$ cat src/rtl/lsu_pkg.sv
// rtl/lsu_pkg.sv - shared funct3 codes, FSM states and address limit for the load/store unit
package lsu_pkg;

  localparam logic [2:0] F3_B  = 3'b000;
  localparam logic [2:0] F3_H  = 3'b001;
  localparam logic [2:0] F3_W  = 3'b010;
  localparam logic [2:0] F3_BU = 3'b100;
  localparam logic [2:0] F3_HU = 3'b101;

  localparam int unsigned ADDR_LIMIT_DEFAULT = 65532;

  typedef enum logic [1:0] {
    IDLE = 2'd0,
    RD   = 2'd1,
    WR   = 2'd2,
    RESP = 2'd3
  } lsu_state_t;

endpackage

$ cat src/rtl/load_store_unit_if.sv
// rtl/load_store_unit_if.sv - request, response and dataMemory signals of the load/store unit
interface load_store_unit_if #(
  parameter int ADDR_WIDTH = 32,
  parameter int DATA_WIDTH = 32
);
  logic                  req_valid;
  logic                  req_ready;
  logic                  req_store;
  logic [2:0]            req_funct3;
  logic [ADDR_WIDTH-1:0] req_addr;
  logic [DATA_WIDTH-1:0] req_wdata;

  logic                  resp_valid;
  logic                  resp_ready;
  logic [DATA_WIDTH-1:0] resp_rdata;
  logic                  resp_err;

  logic [ADDR_WIDTH-1:0] mem_addr;
  logic                  mem_read;
  logic                  mem_write;
  logic [DATA_WIDTH-1:0] mem_wdata;
  logic [DATA_WIDTH-1:0] mem_rdata;

  modport slave (
    input  req_valid, req_store, req_funct3, req_addr, req_wdata, resp_ready, mem_rdata,
    output req_ready, resp_valid, resp_rdata, resp_err, mem_addr, mem_read, mem_write, mem_wdata
  );

  modport master (
    output req_valid, req_store, req_funct3, req_addr, req_wdata, resp_ready, mem_rdata,
    input  req_ready, resp_valid, resp_rdata, resp_err, mem_addr, mem_read, mem_write, mem_wdata
  );
endinterface

$ cat src/rtl/lsu_align.sv
// rtl/lsu_align.sv - load lane extract/extend and sub-word store merge
module lsu_align
  import lsu_pkg::*;
(
  input  logic [31:0] word,
  input  logic [2:0]  funct3,
  input  logic [1:0]  offset,
  input  logic [31:0] wdata,
  output logic [31:0] load_data,
  output logic [31:0] merge_data
);

  logic [7:0]  byte_sel;
  logic [15:0] half_sel;

  always_comb begin
    byte_sel   = word[{offset, 3'b000} +: 8];
    half_sel   = offset[1] ? word[31:16] : word[15:0];
    load_data  = word;
    merge_data = wdata;

    case (funct3)
      F3_B:    load_data = {{24{byte_sel[7]}}, byte_sel};
      F3_BU:   load_data = {24'h0, byte_sel};
      F3_H:    load_data = {{16{half_sel[15]}}, half_sel};
      F3_HU:   load_data = {16'h0, half_sel};
      default: load_data = word;
    endcase

    // Word stores pass wdata through untouched; sub-word stores patch the old word.
    case (funct3)
      F3_B: begin
        merge_data = word;
        merge_data[{offset, 3'b000} +: 8] = wdata[7:0];
      end
      F3_H: begin
        merge_data = word;
        if (offset[1]) merge_data[31:16] = wdata[15:0];
        else           merge_data[15:0]  = wdata[15:0];
      end
      default: merge_data = wdata;
    endcase
  end

endmodule

$ cat src/rtl/load_store_unit.sv
// rtl/load_store_unit.sv - memory-stage front end: checks requests, issues word accesses, RMW for SB/SH
module load_store_unit
  import lsu_pkg::*;
#(
  parameter int          ADDR_WIDTH = 32,
  parameter int          DATA_WIDTH = 32,
  parameter int unsigned ADDR_LIMIT = ADDR_LIMIT_DEFAULT
) (
  input logic              clk,
  input logic              rst,
  load_store_unit_if.slave bus
);

  lsu_state_t            state_q, state_d;
  logic                  store_q;
  logic [2:0]            funct3_q;
  logic [ADDR_WIDTH-1:0] addr_q;
  logic [DATA_WIDTH-1:0] wdata_q;
  logic [DATA_WIDTH-1:0] merge_q;
  logic [DATA_WIDTH-1:0] resp_rdata_q;
  logic                  resp_err_q;

  logic                  req_err;
  logic [ADDR_WIDTH-1:0] req_word_addr;
  logic [DATA_WIDTH-1:0] align_word;
  logic [DATA_WIDTH-1:0] load_data;
  logic [DATA_WIDTH-1:0] merge_data;

  assign req_word_addr = {bus.req_addr[ADDR_WIDTH-1:2], 2'b00};

  always_comb begin
    req_err = 1'b0;
    case (bus.req_funct3)
      F3_B:    req_err = 1'b0;
      F3_H:    req_err = bus.req_addr[0];
      F3_W:    req_err = |bus.req_addr[1:0];
      F3_BU:   req_err = bus.req_store;
      F3_HU:   req_err = bus.req_store | bus.req_addr[0];
      default: req_err = 1'b1;
    endcase
    if (req_word_addr >= ADDR_WIDTH'(ADDR_LIMIT)) req_err = 1'b1;
  end

  // In WR the aligner merges into the saved old word; in RD it extracts from live memory data.
  assign align_word = (state_q == WR) ? merge_q : bus.mem_rdata;

  lsu_align u_align (
    .word       (align_word),
    .funct3     (funct3_q),
    .offset     (addr_q[1:0]),
    .wdata      (wdata_q),
    .load_data  (load_data),
    .merge_data (merge_data)
  );

  always_comb begin
    state_d = state_q;
    case (state_q)
      IDLE: begin
        if (bus.req_valid) begin
          if (req_err)                      state_d = RESP;
          else if (!bus.req_store)          state_d = RD;
          else if (bus.req_funct3 == F3_W)  state_d = WR;
          else                              state_d = RD;
        end
      end
      RD:      state_d = store_q ? WR : RESP;
      WR:      state_d = RESP;
      RESP:    if (bus.resp_ready) state_d = IDLE;
      default: state_d = IDLE;
    endcase
  end

  always_comb begin
    bus.req_ready  = (state_q == IDLE);
    bus.resp_valid = (state_q == RESP);
    bus.resp_rdata = resp_rdata_q;
    bus.resp_err   = resp_err_q;
    bus.mem_read   = (state_q == RD);
    bus.mem_write  = (state_q == WR);
    bus.mem_addr   = '0;
    bus.mem_wdata  = '0;
    if (state_q == RD || state_q == WR) bus.mem_addr = {addr_q[ADDR_WIDTH-1:2], 2'b00};
    if (state_q == WR)                  bus.mem_wdata = merge_data;
  end

  always_ff @(posedge clk) begin
    if (rst) begin
      state_q      <= IDLE;
      store_q      <= 1'b0;
      funct3_q     <= 3'b000;
      addr_q       <= '0;
      wdata_q      <= '0;
      merge_q      <= '0;
      resp_rdata_q <= '0;
      resp_err_q   <= 1'b0;
    end else begin
      state_q <= state_d;
      case (state_q)
        IDLE: begin
          if (bus.req_valid) begin
            store_q      <= bus.req_store;
            funct3_q     <= bus.req_funct3;
            addr_q       <= bus.req_addr;
            wdata_q      <= bus.req_wdata;
            resp_rdata_q <= '0;
            resp_err_q   <= req_err;
          end
        end
        RD: begin
          if (store_q) merge_q      <= bus.mem_rdata;
          else         resp_rdata_q <= load_data;
        end
        RESP: begin
          if (bus.resp_ready) begin
            resp_rdata_q <= '0;
            resp_err_q   <= 1'b0;
          end
        end
        default: begin
        end
      endcase
    end
  end

endmodule

$ cat src/flat_wrapper.sv
// flat-port wrapper written by rule: the top's interface ports become plain ports
module load_store_unit_flat import lsu_pkg::*;
#(
  parameter int          ADDR_WIDTH = 32,
  parameter int          DATA_WIDTH = 32,
  parameter int unsigned ADDR_LIMIT = ADDR_LIMIT_DEFAULT
)
  (clk, rst, bus_req_valid, bus_req_store, bus_req_funct3, bus_req_addr, bus_req_wdata, bus_resp_ready, bus_mem_rdata, bus_req_ready, bus_resp_valid, bus_resp_rdata, bus_resp_err, bus_mem_addr, bus_mem_read, bus_mem_write, bus_mem_wdata);
  load_store_unit_if #(.ADDR_WIDTH(ADDR_WIDTH), .DATA_WIDTH(DATA_WIDTH)) bus_i ();
  input logic clk;
  input logic rst;
  input wire logic [$bits(bus_i.req_valid)-1:0] bus_req_valid;
  input wire logic [$bits(bus_i.req_store)-1:0] bus_req_store;
  input wire logic [$bits(bus_i.req_funct3)-1:0] bus_req_funct3;
  input wire logic [$bits(bus_i.req_addr)-1:0] bus_req_addr;
  input wire logic [$bits(bus_i.req_wdata)-1:0] bus_req_wdata;
  input wire logic [$bits(bus_i.resp_ready)-1:0] bus_resp_ready;
  input wire logic [$bits(bus_i.mem_rdata)-1:0] bus_mem_rdata;
  output wire logic [$bits(bus_i.req_ready)-1:0] bus_req_ready;
  output wire logic [$bits(bus_i.resp_valid)-1:0] bus_resp_valid;
  output wire logic [$bits(bus_i.resp_rdata)-1:0] bus_resp_rdata;
  output wire logic [$bits(bus_i.resp_err)-1:0] bus_resp_err;
  output wire logic [$bits(bus_i.mem_addr)-1:0] bus_mem_addr;
  output wire logic [$bits(bus_i.mem_read)-1:0] bus_mem_read;
  output wire logic [$bits(bus_i.mem_write)-1:0] bus_mem_write;
  output wire logic [$bits(bus_i.mem_wdata)-1:0] bus_mem_wdata;
  assign bus_i.req_valid = bus_req_valid;
  assign bus_i.req_store = bus_req_store;
  assign bus_i.req_funct3 = bus_req_funct3;
  assign bus_i.req_addr = bus_req_addr;
  assign bus_i.req_wdata = bus_req_wdata;
  assign bus_i.resp_ready = bus_resp_ready;
  assign bus_i.mem_rdata = bus_mem_rdata;
  assign bus_req_ready = bus_i.req_ready;
  assign bus_resp_valid = bus_i.resp_valid;
  assign bus_resp_rdata = bus_i.resp_rdata;
  assign bus_resp_err = bus_i.resp_err;
  assign bus_mem_addr = bus_i.mem_addr;
  assign bus_mem_read = bus_i.mem_read;
  assign bus_mem_write = bus_i.mem_write;
  assign bus_mem_wdata = bus_i.mem_wdata;
  load_store_unit #(.ADDR_WIDTH(ADDR_WIDTH), .DATA_WIDTH(DATA_WIDTH), .ADDR_LIMIT(ADDR_LIMIT)) u_core (.clk(clk), .rst(rst), .bus(bus_i));
endmodule
$ cat config.mk
export PLATFORM = asap7
export DESIGN_NAME = load_store_unit_flat
export DESIGN_NICKNAME = d
export VERILOG_FILES = /design/src/rtl/lsu_pkg.sv /design/src/rtl/load_store_unit_if.sv /design/src/rtl/lsu_align.sv /design/src/rtl/load_store_unit.sv /design/src/flat_wrapper.sv
export SDC_FILE = /design/constraint.sdc
export NUM_CORES = 1
export LEC_CHECK = 0
export BUFFER_PORTS_ARGS = -buffer_cell BUFx2_ASAP7_75t_R
export CAP_MARGIN = 25
export CORE_MARGIN = 1
export CORE_UTILIZATION = 30
export CORNER = BC
export DETAILED_ROUTE_END_ITERATION = 6
export PLACE_DENSITY = 0.5
export SLEW_MARGIN = 20
export SYNTH_ARGS = -nofsm -noshare
export SYNTH_HDL_FRONTEND = slang
export SYNTH_HIERARCHICAL = 1
export SYNTH_MINIMUM_KEEP_SIZE = 0
export SYNTH_SLANG_ARGS = --single-unit
$ cat constraint.sdc
# times in ps, capacitances in fF
create_clock -name clk -period 331 [get_ports clk]
set_input_delay 66.2 -clock clk [delete_from_list [all_inputs] [get_ports clk]]
set_output_delay 66.2 -clock clk [all_outputs]
set_load 5 [all_outputs]
==> flow_summary_export.csv, run 1 <==
group,metric,value,unit
floorplan,die_area,464.7,sq um
placement,place_area,128.8,sq um
clock_network,cts_made_buffers,17,
clock_network,numClockSinks,135,
clock_network,path_clk_slew,16,ps
synth,syn_area,114.7,sq um
sta,finalClockSkew,4.921,ps
synth,yosys-top-cells-area,"DFFHQNx1 34%, OA211x2 11%, AO21x1 7.9%",
global_route,grt_max_degree,106,
sta,setup_ws,-16.95,ps
synth,synth_ff_type,"DFFHQNx1",
synth,synth_area_leader_cell,"DFFHQNx1",
placement,gp_congestion,0.5616,
synth,synthCells,938,
power,p_per_area,15160,mW/mm^2
cells_and_area,final_cells,1285,
global_route,grt_pass1_wl,5160,um
detailed_routing,vias,9526,
critical_path,max_stage_delay,52,ps
detailed_routing,drc,0,
cells_and_area,design_area,139.5,sq um
critical_path,crit_path_cell_trace,"NAND2x1, BUFx3, AO21x1, AO21x1, AO32x1, AO221x1, AND3x1, BUFx3",
synth,yosysTopAreaCellShare,34.31,%
detailed_routing,viasPerCell,7.413,
critical_path,crit_fanout,8,
synth,async_flop_share,0,%
detailed_routing,routed_wl,3569,um
critical_path,worstPathArrival,282,ps
global_route,grt_overflow,0,
clock_network,tritoncts,"done",
floorplan,die_h,21.56,um
sta,maxSlewViolCount,0,
clock_network,clk_latency,65,ps
sta,holdWs,20.00,ps
cells_and_area,syn_to_final_growth,21.57,%
placement,port_buffers,202,
synth,ys_types,37,
cells_and_area,utilization,36.81,%
sta,rsz0062_at_grt,"true",
cells_and_area,nNetsFinal,1232,
status,violations,"setup timing",
global_route,grt_pass1_vias,8823,
critical_path,cp_data_required_time,265,ps
sta,finalCriticalPeriod,348.0,ps
detailed_routing,ant_nets,0,
critical_path,cp-end-kind,"output port",
synth,synth_seq_cells,135,
synth,ys_warn_count,34,
detailed_routing,drtIter0Drc,340,
cells_and_area,antenna_cells,0,
floorplan,core,379.0,sq um
detailed_routing,m2_length,1423,um
power,vdd_drop_max,4.193,mV
power,fin_total_pwr,2.115,mW
critical_path,crit_path_start_kind,"flip-flop",
cells_and_area,layout-drive-gt1-share,45.22,%
run,maxCapViolations,0,
cells_and_area,multi_input_area,64.17,sq um
sta,timing.final.crit_share,105.1,%
sta,fin_setup_tns,-458.9,ps
clock_network,clockRootBuffer,"BUFx4",
critical_path,criticalPathCategory,"flip-flop to output port",
detailed_routing,route.m3.wl,1701,um
global_route,grtUsageTotal,9.177,%
sta,tightest_slew,157.8,ps
synth,synth_common_cells,"135 x DFFHQNx1, 109 x OA211x2, 104 x AO21x1",
placement,post-place-ws,33.40,ps
floorplan,rows,72,
synth,yosysSeqAreaShare,34.31,%
cells_and_area,nFillCells,1972,
placement,dp.cells,1229,
clock_network,cts_htree_levels,4,
sta,fmax,2874,MHz
status,outcome,"finished with violations",
sta,slew_headroom,50.70,%
min_path,hp-class,"input pin to flip-flop",
detailed_routing,wl_m4,307,um
floorplan,ioPinCount,205,
detailed_routing,firstDrtPassIters,4,
detailed_routing,avgRoutedWirePerCell,2.777,um
power,p_leak,86.24,nW
floorplan,start_util,30.28,%
clock_network,cts_buffer_depth,2,
synth,synth.most_common_cell,"DFFHQNx1",
synth,syn_avg_cell_area,0.1223,sq um
floorplan,dieWidth,21.56,um
sta,final-setup-viol-count,50,
clock_network,hold_buffers,0,
critical_path,worst_path_max_delay_cell,"DFFHQNx2",
placement,hpwlAfterDp,2592,um
sta,hold_viol,0,
cells_and_area,seq_area,39.38,sq um
==> cells in the final DEF (no fill, tap or decap), types with 2 or more instances in the layout <==
cell type,netlist,layout
AO211x2,2,2
CKINVDCx6p67,0,4
INVx1,77,73
OA21x2,35,35
BUFx2,58,176
NAND2x2,3,3
AND4x1,3,3
INVx5,1,3
AO222x2,7,7
TIELOx1,1,2
AO221x1,33,33
OAI21x1,2,2
NOR2x1,99,92
BUFx10,0,16
BUFx3,15,66
BUFx6f,9,14
INVx3,0,2
OR2x2,9,9
OR5x1,2,2
INVx6,0,2
AND2x2,8,8
BUFx4,0,2
OR4x1,4,4
NOR2x2,3,10
INVx2,1,5
AO22x1,7,7
OA211x2,109,109
NAND2x1,100,101
CKINVDCx5p33,0,4
AO21x2,10,31
DFFHQNx1,135,134
AO32x1,10,10
AND3x1,75,75
AO21x1,104,83
==> per-layer routing <==
metal / GRT usage (%) / part of all wire (%) / up-vias
M4: 3.601 / 8.6 / 138
M2: 20.60 / 40 / 5165
M3: 18.06 / 48 / 541
M7: 0 / 0 / -
M1: - / - / 3682
M5: 2.568 / 3.8 / 0
M6: 0 / 0 / 0
==> flip-flops by register name (all words and copies together) (netlist names) <==
signal and cells:
u_core/addr_q 32, u_core/bus.resp_err 1, u_core/bus.resp_rdata 32, u_core/funct3_q 3, u_core/merge_q 32, u_core/state_q 2
u_core/store_q 1, u_core/wdata_q 32
==> cell families after synthesis <==
kind of cell    Yosys count  synth area share [%]
other cells               1               0.03812
flops                   135                 34.31
simple gates            310                 24.16
buf+inv                 170                 10.44
compound gates          322                 31.05
==> final timing paths <==
| check | end | slack (ps) | cells after the start | from |
|---|---|---|---|---|
| max | bus_mem_wdata[27] | -17 | 8 | u_core/state_q[0]$_SDFFE_PP0P_ |
| min | u_core/wdata_q[14]$_SDFFE_PP0P_ | 20 | 2 | bus_req_wdata[14] |
| max reg2reg | u_core/bus.resp_rdata[22]$_SDFFE_PP0P_ | 34 | 11 | u_core/state_q[0]$_SDFFE_PP0P_ |
| min reg2reg | u_core/bus.resp_err$_SDFFE_PP0P_ | 47 | 2 | u_core/bus.resp_err$_SDFFE_PP0P_ |
==> cell type report <==
| cell class | instances | share of cell area [%] |
|---|---|---|
| multi-input combinational | 633 | 46.00 |
| sequential | 135 | 28.23 |
| timing repair buffer | 259 | 15.14 |
| tap | 144 | 3.010 |
| inverter | 80 | 2.634 |
| clock buffer | 18 | 2.582 |
| clock inverter | 14 | 2.341 |
| tie | 2 | 0.06271 |
==> critical path, delay by kind of cell, from the launching register on <==
family / cells / cell delay (ps)
AOI/OAI and AO/OA: 4 / 67
buffers and inverters: 2 / 44
DFF: 1 / 52
and+or+nand+nor: 2 / 51
==> where the power goes <==
part           leakage, nW  switching (mW)  total, mW  internal [mW]
Combinational         59.4           0.398      0.721          0.323
Sequential            22.1          0.0322      0.728          0.695
Clock                 4.73           0.322      0.666          0.344
==> repair_timing <==
| action | 4_1_cts | 5_1_grt |
|---|---|---|
| setup buffers | 22 | 1 |
| endpoints found under the setup margin | 62 | 63 |
| resized for setup | 74 | 6 |
| gates cloned | 3 | 0 |
| pin swaps | 11 | 1 |
No activity file was read; power rests on OpenSTA's default activity.
==> run 2: changes to the inputs <==
- GPL_ROUTABILITY_DRIVEN: default -> 0
- clock period: 331 -> 405 ps (I/O delays scaled with it)
==> run 2 against run 1 <==
Effect of this change:
- the run now ends clean
- routed wire length fell by 0.67%
- power fell by 16%
- global-route usage fell by 0.14 points
- critical endpoint is now bus_mem_wdata[25]
==> flow_summary_export.csv, run 2 (same netlist as run 1, synthesis figures left out) <==
group,metric,value,unit
status,outcome,"finished, final reports clean",
clock_network,tritoncts,"done",
sta,hold_viol,0,
floorplan,ioPinCount,205,
global_route,gr-usage-m2,20.32,%
global_route,gr-usage-m3,17.42,%
global_route,grt_max_degree,48,
sta,fin_setup_tns,0,ps
detailed_routing,firstDrtPassIters,6,
cells_and_area,antenna_cells,0,
floorplan,rows,72,
global_route,grt.busiest_layer,"M2",
cells_and_area,syn_to_final_growth,17.14,%
power,p_per_area,13170,mW/mm^2
global_route,grt_pass1_wl,5067,um
placement,port_buffers,202,
global_route,grt_pass1_vias,8557,
cells_and_area,multi_input_area,63.45,sq um
sta,final-setup-viol-count,0,
clock_network,path_clk_slew,13,ps
cells_and_area,layout-drive-gt1-share,40.85,%
cells_and_area,nNetsFinal,1201,
sta,tightest_slew,128.4,ps
critical_path,cp-end-kind,"output port",
cells_and_area,final_common_cell,"BUFx2",
critical_path,crit_path_start_kind,"flip-flop",
clock_network,cts_made_buffers,17,
global_route,grt_use_m4,3.558,%
clock_network,cts_htree_levels,4,
sta,rsz0062_at_grt,"false",
floorplan,core,379.0,sq um
critical_path,criticalPathCategory,"flip-flop to output port",
clock_network,cts_buffer_depth,2,
floorplan,die_area,464.7,sq um
detailed_routing,avgRoutedWirePerCell,2.829,um
critical_path,crit_fanout,14,
placement,place_area,127.6,sq um
min_path,worstHoldStart,"bus_req_wdata[8]",
detailed_routing,vias,9491,
critical_path,r2r-start,"u_core/state_q[1]$_SDFFE_PP0P_",
detailed_routing,viasPerCell,7.575,
sta,finalCriticalPeriod,392.3,ps
power,p_leak,82.74,nW
global_route,grt_overflow,0,
sta,fmax,2549,MHz
min_path,hp-class,"input pin to flip-flop",
clock_network,clk_latency,65,ps
sta,timing.final.crit_share,96.87,%
floorplan,start_util,30.28,%
cells_and_area,final_cell_mix,"202 x BUFx2, 134 x DFFHQNx1, 109 x OA211x2",
power,vdd_drop_max,3.094,mV
cells_and_area,utilization,35.47,%
detailed_routing,drc,0,
sta,slew_headroom,59.87,%
critical_path,setup.worst_path.start,"u_core/state_q[1]$_SDFFE_PP0P_",
placement,hpwlAfterDp,2639,um
clock_network,numClockSinks,135,
global_route,grtUsageTotal,9.038,%
clock_network,hold_buffers,0,
detailed_routing,routed_wl,3545,um
cells_and_area,design_area,134.4,sq um
detailed_routing,ant_nets,0,
sta,maxSlewViolCount,0,
critical_path,cp_data_required_time,324,ps
floorplan,die_h,21.56,um
floorplan,dieWidth,21.56,um
detailed_routing,drtIter0Drc,407,
clock_network,clockRootBuffer,"BUFx4",
critical_path,worstPathArrival,311,ps
cells_and_area,seq_area,39.38,sq um
cells_and_area,nFillCells,1921,
run,maxCapViolations,0,
sta,finalClockSkew,4.907,ps
## run 2: final timing paths
check,end,slack (ps),cells past startpoint
max,bus_mem_wdata[25],13,8
min,u_core/wdata_q[8]$_SDFFE_PP0P_,36,2
max reg2reg,u_core/bus.resp_rdata[22]$_SDFFE_PP0P_,78,11
min reg2reg,u_core/bus.resp_err$_SDFFE_PP0P_,47,2
## run 2: final cells by class
class / count / area share, %
multi-input combinational: 633 / 47.21
sequential: 135 / 29.30
timing repair buffer: 228 / 12.97
clock buffer: 22 / 3.829
tap: 144 / 3.124
inverter: 80 / 2.701
clock inverter: 9 / 0.8027
tie: 2 / 0.06508
## run 2: through the flow
step	hold slack (ps)	std cells	worst slack, ps	total power [mW]
after floorplan	47.12	939	90.07	1.075
after global placement	45.84	1217	61.93	1.163
after detailed placement	46.35	1217	57.25	1.162
after CTS	32.75	1249	1.329	1.773
after global routing	30.38	1253	1.027	1.818
final	36.45	1253	12.69	1.771
## run 2: critical path: stages (launching register included)
cell	delay (ps)
DFFHQNx2	58
INVx4	13
NAND2x1	35
AO21x1	36
AO21x1	21
AO32x1	22
AO221x1	23
AND3x1	15
BUFx2	20
## run 2: layer usage
metal / wire (um) / vias up
M6: 0 / 0
M4: 338 / 165
M2: 1402 / 5043
M1: - / 3619
M7: 0 / -
M5: 167 / 0
M3: 1636 / 664
## run 2: what timing repair did
item,4_1_cts,5_1_grt
cloned,1,0
setup buffers,0,4
setup endpoints to repair,13,32
resized for setup,0,3
pin swaps,1,0
## run 2: power by group
group,internal (mW),switching [mW],total [mW]
combinational,0.238,0.318,0.557
clock,0.381,0.237,0.618
sequential,0.569,0.0269,0.596
==> run 3: changes to the inputs <==
--- a/config.mk
+++ b/config.mk
@@ -14,5 +14,5 @@
 export GPL_ROUTABILITY_DRIVEN = 0
 export PLACE_DENSITY = 0.5
-export SLEW_MARGIN = 20
+export SLEW_MARGIN = 15
 export SYNTH_ARGS = -nofsm -noshare
 export SYNTH_HDL_FRONTEND = slang
==> constraint.sdc (replaced) <==
# times in ps, capacitances in fF
create_clock -name clk -period 405 [get_ports clk]
set_input_delay 81 -clock clk [delete_from_list [all_inputs] [get_ports clk]]
set_output_delay 81 -clock clk [all_outputs]
set_load 0.5 [all_outputs]
==> run 3 against run 2 <==
Effect of this change:
- clock power is 6.5% lower
- fmax increased by 1.2%
- clock skew increased by 0.14 ps
- non-clock buffer count fell by 6
- global-route usage about the same
- critical path depth down 1
- cell area fell by 0.89%
- first-iteration DRC count down 15%
- utilization shrank 0.32 points
- register-to-register slack better by 19 ps
- critical path type unchanged
- highest routed layer unchanged
==> flow_summary_export.csv, run 3 (same netlist as run 1, synthesis figures left out) <==
group,metric,value,unit
status,outcome,"finished, final reports clean",
floorplan,core,379.0,sq um
global_route,grt_overflow,0,
detailed_routing,firstDrtPassIters,4,
critical_path,cp_data_required_time,324,ps
clock_network,cts_buffer_depth,2,
power,fin_total_pwr,1.674,mW
critical_path,crit_fanout,39,
power,vdd_drop_max,4.912,mV
clock_network,clockRootBuffer,"BUFx4",
cells_and_area,layout-drive-gt1-share,40.62,%
global_route,grt_pass1_vias,8433,
cells_and_area,syn_to_final_growth,16.10,%
placement,hpwlAfterDp,2602,um
clock_network,cts_htree_levels,4,
critical_path,cp-end-kind,"output port",
detailed_routing,vias,9410,
floorplan,ioPinCount,205,
critical_path,worst_path_max_delay_cell,"DFFHQNx1",
run,maxCapViolations,0,
critical_path,crit_path_start_kind,"flip-flop",
detailed_routing,avgRoutedWirePerCell,2.828,um
cells_and_area,antenna_cells,0,
clock_network,cts_made_buffers,17,
critical_path,criticalPathCategory,"flip-flop to output port",
sta,holdWs,35.31,ps
floorplan,die_h,21.56,um
critical_path,path_depth,7,
sta,hold_viol,0,
global_route,grt_pass1_wl,5052,um
power,p_per_area,12560,mW/mm^2
min_path,hp-class,"input pin to flip-flop",
detailed_routing,drc,0,
sta,setup_ws,17.34,ps
critical_path,path_buf_inv,4,
critical_path,setup.worst_path.start,"u_core/state_q[0]$_SDFFE_PP0P_",
critical_path,endpoint,"bus_mem_addr[10]",
sta,finalClockSkew,5.051,ps
detailed_routing,routed_wl,3526,um
critical_path,reg2reg_setup_slack,97,ps
critical_path,path_delay_family,"buffers and inverters",
cells_and_area,nNetsFinal,1194,
critical_path,r2r-end,"u_core/bus.resp_rdata[25]$_SDFFE_PP0P_",
global_route,grt_max_degree,58,
cells_and_area,nFillCells,1960,
cells_and_area,final_cell_mix,"202 x BUFx2, 134 x DFFHQNx1, 109 x OA211x2",
detailed_routing,drtIter0Drc,344,
sta,fmax,2580,MHz
critical_path,worstPathArrival,307,ps
power,p_leak,81.34,nW
placement,port_buffers,202,
sta,maxSlewViolCount,0,
clock_network,clk_latency,65,ps
clock_network,numClockSinks,135,
critical_path,crit_path_cell_trace,"BUFx3, INVx1, AND2x2, NOR2x1, BUFx3, NOR2x1, BUFx2",
sta,tightest_slew,112.6,ps
sta,final-setup-viol-count,0,
floorplan,dieWidth,21.56,um
clock_network,tritoncts,"done",
clock_network,path_clk_slew,14,ps
critical_path,rr_worst_depth,12,
critical_path,r2r-start,"u_core/state_q[1]$_SDFFE_PP0P_",
cells_and_area,final_common_cell,"BUFx2",
detailed_routing,viasPerCell,7.546,
sta,rsz0062_at_grt,"false",
critical_path,max_stage_delay,45,ps
global_route,grtUsageTotal,9.023,%
sta,finalCriticalPeriod,387.7,ps
floorplan,die_area,464.7,sq um
sta,timing.final.crit_share,95.72,%
detailed_routing,ant_nets,0,
floorplan,start_util,30.28,%
sta,slew_headroom,64.80,%
floorplan,rows,72,
sta,fin_setup_tns,0,ps
placement,post-place-ws,65.02,ps
==> run 3: cell types whose count changed in the layout (fill, tap and decap cells not counted), sizes merged <==
cell	before	now
BUF	250	241
INV	88	92
NAND2	104	103
==> run 3: layer usage <==
metal	GRT usage (%)	wire, um	part of all wire (%)
M7	0	0	0
M6	0	0	0
M5	2.736	151	4.3
M4	3.711	324	9.2
M3	17.19	1635	46
M2	20.61	1413	40
==> run 3: layout make-up <==
type,count,area (sq um),area share [%]
clock buffers,19,4.243,3.185
clock inverters,13,1.545,1.160
inverters,80,3.630,2.725
multi-input cells,632,63.36,47.57
flip-flops and latches,135,39.38,29.56
well taps,144,4.199,3.152
tie cells,2,0.08748,0.06567
repair buffers,222,16.77,12.59
==> run 3: repair_timing <==
item	4_1_cts	5_1_grt
hold buffers	0	0
setup buffers	2	0
hold endpoints to repair	0	0
setup endpoints to repair	6	0
resized for setup	1	0
==> run 3: report_power, final <==
part	switching, mW	total [mW]	internal [mW]	leakage, nW
logic	0.268	0.501	0.233	54.1
clock network	0.254	0.578	0.324	5.18
registers	0.0263	0.595	0.569	22.1
total	0.548	1.67	1.13	81.3
==> run 3: worst min path at each step <==
stage                                          start                               end  slack, ps  depth (start not counted)
floorplan           u_core/bus.resp_err$_SDFFE_PP0P_  u_core/bus.resp_err$_SDFFE_PP0P_         45                          2
global placement    u_core/bus.resp_err$_SDFFE_PP0P_  u_core/bus.resp_err$_SDFFE_PP0P_         46                          2
detailed placement  u_core/bus.resp_err$_SDFFE_PP0P_  u_core/bus.resp_err$_SDFFE_PP0P_         47                          2
CTS                                 bus_req_wdata[9]    u_core/wdata_q[9]$_SDFFE_PP0P_         31                          2
global route                       bus_req_wdata[11]   u_core/wdata_q[11]$_SDFFE_PP0P_         30                          2
finish                              bus_req_wdata[9]    u_core/wdata_q[9]$_SDFFE_PP0P_         35                          2
==> run 3: stage by stage <==
stage	area (sq um)	util, %	cells
floorplan	114.8	-	939
global placement	127.2	33.58	1213
detailed placement	127.2	33.58	1213
CTS	133.2	35.15	1247
global route	133.2	35.15	1247
finish	133.2	35.15	1247
